==> src/rtl/agc_sum_distributor.sv <==
// agc_sum_distributor: spreads each block sum over N fast-rate samples whose total equals the sum,
// using a one-entry pending buffer so that back-to-back blocks are emitted without a bubble.
module agc_sum_distributor #(
    parameter int IN_W   = 15,
    parameter int OUT_W  = 12,
    parameter int LOG2_N = 3
) (
    input  logic             i_clk,
    input  logic             i_rst,
    input  logic [IN_W-1:0]  i_sum,
    input  logic             i_sum_valid,
    output logic             o_sum_ready,
    output logic [OUT_W-1:0] o_sample,
    output logic             o_sample_valid,
    input  logic             i_sample_ready,
    output logic             o_first,
    output logic             o_last,
    output logic             o_sat
);
    localparam int N = 1 << LOG2_N;
    localparam int CW = IN_W + OUT_W + 1;
    localparam logic [CW-1:0] SAT_MAX = CW'((2 ** OUT_W - 1) * N);
    logic            act_v, pend_v;
    logic [IN_W-1:0] act_s, pend_s;
    logic [LOG2_N:0] idx, r;
    logic [OUT_W:0]  q, beat;
    logic            sat, last, fire_in, fire_out, free;
    assign q = (OUT_W + 1)'(act_s >> LOG2_N);
    assign r = (LOG2_N + 1)'(act_s & IN_W'(N - 1));
    assign beat = q + (OUT_W + 1)'(idx < r);
    assign sat = CW'(act_s) > SAT_MAX;
    assign last = idx == (LOG2_N + 1)'(N - 1);
    assign fire_in = i_sum_valid && o_sum_ready;
    assign fire_out = act_v && i_sample_ready;
    assign free = !act_v || (fire_out && last);
    assign o_sum_ready = !pend_v;
    assign o_sample_valid = act_v;
    // Outputs derive only from registered state, so they hold while the sink stalls.
    assign o_sample = !act_v ? '0 : (sat || beat[OUT_W]) ? '1 : beat[OUT_W-1:0];
    assign o_first = act_v && idx == '0;
    assign o_last = act_v && last;
    assign o_sat = act_v && sat;
    always_ff @(posedge i_clk or negedge i_rst) begin
        if (!i_rst) begin
            act_v  <= 1'b0;
            pend_v <= 1'b0;
            act_s  <= '0;
            pend_s <= '0;
            idx    <= '0;
        end else if (free) begin
            idx <= '0;
            if (pend_v) begin
                act_s  <= pend_s;
                act_v  <= 1'b1;
                pend_v <= 1'b0;
            end else if (fire_in) begin
                act_s <= i_sum;
                act_v <= 1'b1;
            end else begin
                act_v <= 1'b0;
            end
        end else begin
            if (fire_out) idx <= idx + 1'b1;
            if (fire_in) begin
                pend_s <= i_sum;
                pend_v <= 1'b1;
            end
        end
    end
endmodule

==> config.mk <==
export PLATFORM = ihp-sg13g2
export DESIGN_NAME = agc_sum_distributor
export DESIGN_NICKNAME = d
export VERILOG_FILES = /design/src/rtl/agc_sum_distributor.sv
export SDC_FILE = /design/constraint.sdc
export NUM_CORES = 1
export LEC_CHECK = 0
export ABC_AREA = 1
export BUFFER_PORTS_ARGS = -buffer_cell sg13g2_buf_2
export CORE_MARGIN = 25
export CORE_UTILIZATION = 55
export CTS_CLUSTER_DIAMETER = 200
export CTS_CLUSTER_SIZE = 5
export DETAILED_ROUTE_END_ITERATION = 16
export PLACE_DENSITY_LB_ADDON = 0.12
export SETUP_SLACK_MARGIN = 0.4
export SLEW_MARGIN = 20
export SYNTH_ARGS = -nofsm -noshare
export SYNTH_HDL_FRONTEND = slang
export SYNTH_SLANG_ARGS = --single-unit
export TNS_END_PERCENT = 10
==> constraint.sdc <==
create_clock -name i_clk -period 1.85 [get_ports i_clk]
set_input_delay 0.0925 -clock i_clk [delete_from_list [all_inputs] [get_ports i_clk]]
set_output_delay 0.0925 -clock i_clk [all_outputs]
set_load 0.1 [all_outputs]
==> reports/metrics.yaml, run 1 <==
portBuffers: 35
vias_per_cell: 5.45
num_rows: 21
gp_congestion: 0.507
crit_required_ps: 1760
fin_crit_sh_pct: 76.0
die-width_um: 132
pwr-share-seq_pct: 46.7
core_area_um2: 6440
peakVddDrop_uv: 5790
pin_count: 36
fmaxAchievable_mhz: 711
fanout_violations: 0
avgRoutedWirePerCell_um: 19.5
cp-start-kind: "flip-flop"
yosysWarnings: 1
wl_metal2_mm: 3.23
setup_viol: 0
worst_slew_pin_slew_ps: 313
clk_pin_slew_ps: 40
synth_area_per_cell_um2: 14.1
start_util_pct: 57.4
grt_max_degree: 9
p_leak_uw: 0.155
fin_crit_ps: 1410
intPower_uw: 2160
grt_overflow: 0
worst_setup_path_end_kind: "primary output"
wl_metal3_mm: 3.00
switching_share_pct: 38.5
cp_max_fo: 5
netlist_area_um2: 3700
drcViolationCount: 0
drt-initial-drc-count: 90
via_count: 1771
n_fill_cell: 344
root_buffer: "buf_4"
dp_hpwl_mm: 4.98
syn_inst: 262
p_switching_uw: 1350
crit_arrival_ps: 1310
ant_nets: 0
cts_max_level: 3
grt_pass1_wl_mm: 9.87
antenna_found_initial: 0
drt_pass1_iterations: 4
grt_pass1_vias: 1802
die_h_um: 132
synthDistinctLibCells: 23
finalSetupTns_ps: 0
pwr-share-clk_pct: 10.3
hold_violations: 0
ys_seq_elements: 36
track_usage_pct: 5.04
insertion_delay_ps: 220
cts_tree: "built"
area_delta_synth_final_pct: 17.0
postLayoutCellArea_um2: 4330
clock_skew_ps: 4.14
p_per_area_nw_per_um2: 812
r2r_cells: 10
diodes: 0
synth_fp_nets: 281
run_status: "finished clean"
dieArea_um2: 17400
hold_depth: 3
cap_viol_max_count: 0
rsz0062_at_grt: "yes"
cts_buffers: 9
power_frac_comb_pct: 43.0
fin_nets: 342
relSlewSlack_pct: 87.5
wl_metal4_um: 97
clockBufferDepth: 2
drive_above_1_share_pct: 24.6
cts_sinks: 36
path_class: "flip-flop to primary output"
slew_violations: 0
place_area_um2: 4000
nWellTaps: 0
worstHoldPathType: "input pin to flip-flop"
synth.yosys.seq_area_share_pct: 47.7
drt-total-wl_mm: 6.33
## power groups by stage
| stage | Sequential (uW) | Clock [uW] | Combinational, uW |
|---|---|---|---|
| final | 1640 | 361 | 1510 |
| after global routing | 1660 | 405 | 1640 |
| after CTS | 1630 | 372 | 1390 |
| after detailed placement | 1640 | 0 | 1380 |
| after global placement | 1640 | 0 | 1370 |
| after floorplan | 1620 | 0 | 1150 |
## layout by cell type, fill, tap and decap left out, types with 2 or more instances in the layout
cell type,synthesis,final
buf_2,2,25
nor2_2,4,5
nand2_2,8,9
nand2_1,70,69
buf_4,1,15
dfrbpq_2,0,3
nor3_2,1,2
nand3_1,13,13
a21oi_1,8,7
a21oi_2,2,3
buf_8,5,5
nor3_1,3,2
dfrbpq_1,36,33
nor2b_2,2,2
buf_1,3,25
o21ai_1,49,49
inv_1,31,35
xnor2_1,2,2
inv_2,9,9
nor2_1,6,5
nand4_1,4,4
## critical path, cell delays in order, from the launching register on
cell	delay (ps)
dfrbpq_1	210
inv_2	70
nand3_1	140
nand2_2	90
buf_1	100
nand4_1	130
nand2_1	60
nand2_1	60
nand2_1	40
nand2_1	50
buf_4	140
## area by class of cell
cell class,count,area [um2],area share (%)
multi-input combinational,174,1550,35.8
sequential,36,1770,40.9
timing repair buffer,61,613,14.2
inverter,41,245,5.66
clock inverter,4,21.8,0.503
clock buffer,9,131,3.02
## sequential cells by signal, indices dropped and copies added, names as in the netlist
name            count
idx                 4
pend_s             15
o_sample_valid      1
pend_v              1
act_s              15
## repair_timing
item                       in CTS  in global routing
hold endpoints to repair        0                  0
gates resized for setup         1                 22
setup buffers                   0                  7
gates cloned                    0                  0
setup endpoints to repair       4                 19
hold buffers                    0                  0
pin swaps                       0                  5
## metal layers
layer / vias up / share of wire [%] / global-route usage (%)
Metal3: 14 / 47 / 8.61
Metal1: 989 / - / -
Metal2: 768 / 51 / 11.9
Metal5: - / 0 / 0
Metal4: 0 / 1.5 / 0
## worst paths after layout
path	start	endpoint	slack (ps)
min	i_sum[13]	pend_s[13]$_DFFE_PN0P_	60
max	idx[2]$_DFFE_PN0P_	o_sample[9]	440
min in group asynchronous	i_rst	pend_s[10]$_DFFE_PN0P_	70
max reg2reg	idx[0]$_DFFE_PN0P_	act_s[7]$_DFFE_PN0P_	530
max in group asynchronous	i_rst	act_s[7]$_DFFE_PN0P_	1280
min reg2reg	pend_s[7]$_DFFE_PN0P_	pend_s[7]$_DFFE_PN0P_	290
## cells in the mapped netlist (all sizes together)
library cell / n / area, um2
a21oi: 10 / 102
nand3: 13 / 118
nand2: 78 / 595
mux2: 1 / 18.1
nor3: 4 / 43.5
xnor2: 2 / 29.0
nor2: 10 / 87.1
nor2b: 2 / 25.4
nor4: 1 / 10.9
buf: 11 / 172
inv: 41 / 245
dfrbpq: 36 / 1760
o21ai: 49 / 445
nand4: 4 / 43.5
## cells by family after synthesis
family | share of synthesized area, %
simple gates | 25.0
compound gates | 14.8
buf+inv | 11.3
flops | 47.7
xor+xnor | 0.785
mux | 0.491
## metrics by stage
step | utilization [%] | power [uW] | instances | hold WS (ps) | worst slack, ps
after global routing | 67.2 | 3710 | 325 | 43.9 | 298
final | 67.2 | 3510 | 325 | 63.7 | 443
after floorplan | - | 2770 | 262 | 190 | 76.7
after CTS | 64.6 | 3390 | 318 | 54.4 | 383
after global placement | 62.1 | 3010 | 305 | 277 | 564
after detailed placement | 62.1 | 3020 | 305 | 282 | 508
Power figures use the tool's default switching activity.
==> inputs of run 2 (changes only) <==
--- a/config.mk
+++ b/config.mk
@@ -8,7 +8,7 @@
 export ABC_AREA = 1
 export BUFFER_PORTS_ARGS = -buffer_cell sg13g2_buf_2
 export CORE_MARGIN = 25
-export CORE_UTILIZATION = 55
+export CORE_UTILIZATION = 51
 export CTS_CLUSTER_DIAMETER = 200
 export CTS_CLUSTER_SIZE = 5
 export DETAILED_ROUTE_END_ITERATION = 16
==> constraint.sdc (replaced) <==
create_clock -name i_clk -period 1.1 [get_ports i_clk]
set_input_delay 0.055 -clock i_clk [delete_from_list [all_inputs] [get_ports i_clk]]
set_output_delay 0.055 -clock i_clk [all_outputs]
set_load 0.1 [all_outputs]
==> reports/metrics.yaml, run 2 (same netlist as run 1, synthesis figures left out) <==
run_status: "complete, but fails checks"
violations: "negative setup slack"
fin_crit_sh_pct: 127
nWellTaps: 0  # unchanged
cp-start-kind: "flip-flop"
peakVddDrop_uv: 22100  # +280%
cts_sinks: 36  # unchanged
n_fill_cell: 309  # -10%
slowest_stage: "dfrbpq_1"
ant_nets: 0  # unchanged
crit_family: "simple AND/OR/NAND/NOR gates"
p_per_area_nw_per_um2: 1350  # +66%
layout_common_cells: "o21ai_1, buf_1, nand2_2"
grt_pass1_wl_mm: 12.0  # +22%
reg_top3: "act_s x15, pend_s x15, idx x4"
worst_slew_pin_slew_ps: 233  # -79.8 ps
rsz0062_at_grt: "yes"
drt_pass1_iterations: 4  # unchanged
cpMostUsedCell: "inv_2"
gp_congestion: 0.509  # +0.41%
drive_above_1_share_pct: 37.9  # +13 points
crit_required_ps: 1040  # -720 ps
clk_pin_slew_ps: 40  # about the same
antenna_found_initial: 0  # unchanged
cp_max_fo: 4  # -1
relSlewSlack_pct: 90.7  # +3.2 points
fmaxAchievable_mhz: 714
hold_violations: 0  # unchanged
track_usage_pct: 5.94  # +0.90 points
grt_max_degree: 9  # unchanged
hold_ws_ps: 21.4  # -42.2 ps
slew_violations: 0  # unchanged
p_leak_uw: 0.160  # +3.3%
avgRoutedWirePerCell_um: 20.7  # +6.1%
die-width_um: 135  # +2.4%
fin_ws_ps: -301  # -745 ps
root_buffer: "buf_4"
crit_arrival_ps: 1350  # +40 ps
portBuffers: 35  # unchanged
finalSetupTns_ps: -3410  # -3410 ps
cts_buffers: 9  # unchanged
cts_max_level: 3  # unchanged
worstHoldPathType: "input pin to flip-flop"
grt_overflow: 0  # unchanged
via_count: 1946  # +9.9%
fin_nets: 378  # +11%
worst_setup_path_end_kind: "primary output"
hold_depth: 3  # unchanged
core_area_um2: 7030  # +9.1%
dp_hpwl_mm: 5.82  # +17%
crit_chain: "inv_1 -> nor3_2 -> inv_2 -> nor2_2 -> nor2b_2 -> inv_2 -> o21ai_1 -> a21oi_2 -> buf_16"
diodes: 0  # unchanged
final_core_util_pct: 75.0  # +7.8 points
postLayoutCellArea_um2: 5270  # +22%
cpPeakStageDelay_ps: 190  # -20 ps
clock_skew_ps: 7.63  # +3.49 ps
fin_crit_ps: 1400
regArea_um2: 1780  # +0.51%
dieArea_um2: 18300  # +4.8%
drt-initial-drc-count: 110  # +22%
cts_hold_buffers: 0  # unchanged
insertion_delay_ps: 230  # about the same
place_area_um2: 4710  # +18%
path_depth: 9  # -1
drt-total-wl_mm: 7.52  # +19%
path_class: "flip-flop to primary output"
grt_pass1_vias: 2012  # +12%
die_h_um: 135  # +2.4%
area_delta_synth_final_pct: 42.5
crit_buf_inv: 4  # +1
cts_tree: "built"
multiInputGateArea_um2: 1680  # +8.7%
pin_count: 36  # unchanged
start_util_pct: 52.6  # -4.8 points
setup_viol: 29  # +29
fanout_violations: 0  # unchanged
cap_viol_max_count: 0  # unchanged
drcViolationCount: 0  # unchanged
num_rows: 22  # +4.8%
vias_per_cell: 5.35  # -1.9%
clockBufferDepth: 2  # unchanged
r2r_cells: 8  # -2
==> run 2: cell types whose count changed in the layout (fill, tap and decap cells not counted), sizes merged <==
| cell | previous run | this run |
|---|---|---|
| buf | 70 | 109 |
==> run 2: where the power goes <==
| part | switching (uW) | internal [uW] | total, uW |
|---|---|---|---|
| clock network | 317 | 341 | 658 |
| registers | 261 | 2530 | 2790 |
| logic | 2020 | 1630 | 3640 |
==> run 2: stage by stage <==
step                      std cells  worst slack [ps]  total power, uW
after global routing            364              -408             7460
after floorplan                 262              -387             4680
after CTS                       362              -252             7060
after detailed placement        337             -64.1             6070
final                           364              -301             7090
after global placement          337             -27.6             6000
==> run 2: cell type report <==
class	count	share of cell area [%]
flip-flops and latches	36	33.7
multi-input cells	174	31.9
clock inverters	4	0.413
repair buffers	97	26.2
inverters	41	4.82
clock buffers	12	2.89
==> run 2: layer usage <==
layer | wire (um) | track usage, %
Metal5 | 0 | 0
Metal4 | 204 | 0
Metal3 | 3310 | 9.42
Metal2 | 4010 | 15.0
==> run 2: path summary, 6_finish.rpt <==
path                                          to  slack, ps                  start
max in group asynchronous  pend_s[1]$_DFFE_PN0P_        750                  i_rst
setup reg to reg           act_s[14]$_DFFE_PN0P_        -80     idx[1]$_DFFE_PN0P_
hold reg to reg            pend_s[9]$_DFFE_PN0P_        290  pend_s[9]$_DFFE_PN0P_
hold / removal             pend_s[8]$_DFFE_PN0P_         20               i_sum[8]
min in group asynchronous  pend_s[8]$_DFFE_PN0P_         50                  i_rst
setup / recovery                     o_sample[7]       -300   act_s[7]$_DFFE_PN0P_
==> run 2: worst min-delay path, delay by kind of cell <==
kind | cells | cell delay, ps
buf+inv | 2 | 100
compound gates | 1 | 60
==> run 2: repair_timing <==
item / in CTS / in global routing
setup endpoints to repair: 51 / 52
setup buffers: 9 / 2
pin swaps: 9 / 14
resized for setup: 49 / 11
==> inputs of run 3 (changes only) <==
--- a/config.mk
+++ b/config.mk
@@ -12,6 +12,7 @@
 export CTS_CLUSTER_DIAMETER = 200
 export CTS_CLUSTER_SIZE = 5
 export DETAILED_ROUTE_END_ITERATION = 16
+export HOLD_SLACK_MARGIN = 0.1
 export PLACE_DENSITY_LB_ADDON = 0.12
 export SETUP_SLACK_MARGIN = 0.4
 export SLEW_MARGIN = 20
==> reports/metrics.yaml, run 3 (same netlist as run 1, synthesis figures left out) <==
run_status: "complete, but fails checks"
violations: "negative setup slack"
drt-total-wl_mm: 8.06  # +7.1%
dieArea_um2: 18300  # unchanged
relSlewSlack_pct: 90.7  # about the same
clockBufferDepth: 2  # unchanged
portBuffers: 35  # unchanged
diodes: 0  # unchanged
setup_viol: 28  # -3.4%
worst_slew_pin_slew_ps: 233  # +0.327 ps
p_switching_uw: 2610  # +0.71%
fmaxAchievable_mhz: 719  # +0.78%
insertion_delay_ps: 230  # about the same
intPower_uw: 4550  # +1.0%
dp_hpwl_mm: 5.82  # unchanged
pwr-share-clk_pct: 9.3  # about the same
pwr-share-seq_pct: 39.1  # -0.3 points
fanout_violations: 0  # unchanged
slew_violations: 0  # unchanged
layout_common_cells: "buf_1, o21ai_1, nand2_2, nand2_1, inv_1"
worst_setup_path_end_kind: "primary output"
cts_tree: "built"
core_area_um2: 7030  # unchanged
crit_arrival_ps: 1340  # about the same
nWellTaps: 0  # unchanged
reg_top3: "act_s x15, pend_s x15, idx x4"
fin_nets: 397  # +5.0%
grt_max_degree: 9  # unchanged
grt.busiest_layer: "Metal2"
layout_commonest_cell: "buf_1"
die-width_um: 135  # unchanged
crit_family: "simple AND/OR/NAND/NOR gates"
fin_crit_ps: 1390  # -10.9 ps
grt_overflow: 0  # unchanged
avgRoutedWirePerCell_um: 21.0  # +1.8%
area_delta_synth_final_pct: 50.4
cp_max_fo: 4  # unchanged
cts_buffers: 9  # unchanged
postLayoutCellArea_um2: 5560  # +5.5%
endpoint: "o_sample[7]"
fin_ws_ps: -290  # +10.9 ps
place_inst: 337  # unchanged
cts_max_level: 3  # unchanged
drt-initial-drc-count: 139  # +26%
hold_violations: 0  # unchanged
via_count: 2045  # +5.1%
grtUsagemetal3_pct: 9.50  # +0.079 points
cap_viol_max_count: 0  # unchanged
fin_crit_sh_pct: 126  # -0.99 points
peakVddDrop_uv: 14500  # -34%
crit_buf_inv: 3  # -1
ant_nets: 0  # unchanged
crit_start: "act_s[6]$_DFFE_PN0P_"
pin_count: 36  # unchanged
drive_above_1_share_pct: 36.3  # -1.6 points
crit_chain: "nand2_2 -> nor3_2 -> inv_2 -> nor2_2 -> nor2b_2 -> inv_2 -> o21ai_1 -> a21oi_2 -> buf_16"
p_leak_uw: 0.150  # -6.5%
cpPeakStageDelay_ps: 190  # about the same
crit_required_ps: 1040  # about the same
metal2_usage_pct: 16.7  # +1.7 points
cts_sinks: 36  # unchanged
rrSetupSlack_ps: -90  # about the same
r2r-start: "idx[0]$_DFFE_PN0P_"
root_buffer: "buf_4"
r2r_end: "act_s[14]$_DFFE_PN0P_"
clock_skew_ps: 7.39  # -0.238 ps
vias_per_cell: 5.34  # -0.13%
path_depth: 9  # unchanged
grt_pass1_wl_mm: 12.8  # +6.6%
track_usage_pct: 6.34  # +0.40 points
drcViolationCount: 0  # unchanged
p_per_area_nw_per_um2: 1290  # -4.4%
grt_util_metal4_pct: 0.0514  # +0.051 points
grt_pass1_vias: 2070  # +2.9%
power_frac_comb_pct: 51.7  # +0.3 points
min_from: "i_sample_ready"
layout.cells.non_filler: 383  # +5.2%
cpMostUsedCell: "inv_2"
rsz0062_at_grt: "yes"
drt_pass1_iterations: 4  # unchanged
antenna_found_initial: 0  # unchanged
r2r_cells: 9  # +1
die_h_um: 135  # unchanged
slowest_stage: "dfrbpq_1"
worstHoldPathType: "input pin to flip-flop"
start_util_pct: 52.6  # unchanged
path_class: "flip-flop to primary output"
place_area_um2: 4710  # unchanged
final_core_util_pct: 79.2  # +4.2 points
switching_share_pct: 36.5  # -0.073 points
cp-start-kind: "flip-flop"
clk_pin_slew_ps: 50  # about the same
num_rows: 22  # unchanged
gp_congestion: 0.509  # unchanged
-- run 3: through the flow --
step / total power (uW) / setup slack (ps) / setup TNS [ps] / hold WS (ps)
5_1_grt: 7520 / -374 / -8650 / 127
4_1_cts: 7100 / -252 / -4220 / 147
6_report: 7160 / -290 / -3560 / 106
3_5_place_dp: 6070 / -64.1 / -684 / 253
2_1_floorplan: 4680 / -387 / -3430 / 152
3_3_place_gp: 6000 / -27.6 / -296 / 250
-- run 3: power groups by stage --
stage / Sequential [uW] / Combinational, uW / Clock, uW
after floorplan: 2730 / 1950 / 0
after global placement: 2750 / 3250 / 0
after detailed placement: 2770 / 3310 / 0
after CTS: 2780 / 3640 / 667
after global routing: 2840 / 3950 / 734
final: 2800 / 3700 / 662
-- run 3: tightest hold or removal path: stages --
cell    delay, ps
buf_2          60
buf_2          80
nor2_1         60
nor3_1         50
-- run 3: how the worst min path moves through the flow --
| stage | end | slack, ps | depth (start not counted) |
|---|---|---|---|
| floorplan | act_s[0]$_DFFE_PN0P_ | 150 | 0 |
| global placement | idx[0]$_DFFE_PN0P_ | 250 | 3 |
| detailed placement | pend_s[2]$_DFFE_PN0P_ | 250 | 3 |
| CTS | pend_s[9]$_DFFE_PN0P_ | 150 | 2 |
| global route | idx[0]$_DFFE_PN0P_ | 130 | 4 |
| finish | idx[0]$_DFFE_PN0P_ | 110 | 4 |
-- run 3: metal layers --
| metal | part of all wire [%] | wire length (um) | vias to the layer above |
|---|---|---|---|
| Metal5 | 0 | 0 | - |
| Metal2 | 54 | 4350 | 890 |
| Metal3 | 42 | 3340 | 51 |
| Metal1 | - | - | 1104 |
| Metal4 | 4.4 | 357 | 0 |
-- run 3: timing repair --
| item | CTS | global route |
|---|---|---|
| cloned | 0 | 0 |
| setup endpoints to repair | 51 | 52 |
| setup buffers | 9 | 3 |
| resized for setup | 49 | 12 |
| pin swaps | 9 | 16 |
| endpoints found under the hold margin | 25 | 0 |
| hold buffers | 18 | 0 |
-- run 3: area by class of cell --
type / instances / area (um2)
clock buffer: 12 / 152
clock inverter: 4 / 21.8
sequential: 36 / 1780
timing repair buffer: 116 / 1670
fill: 282 / 1460
inverter: 41 / 256
multi-input combinational: 174 / 1680
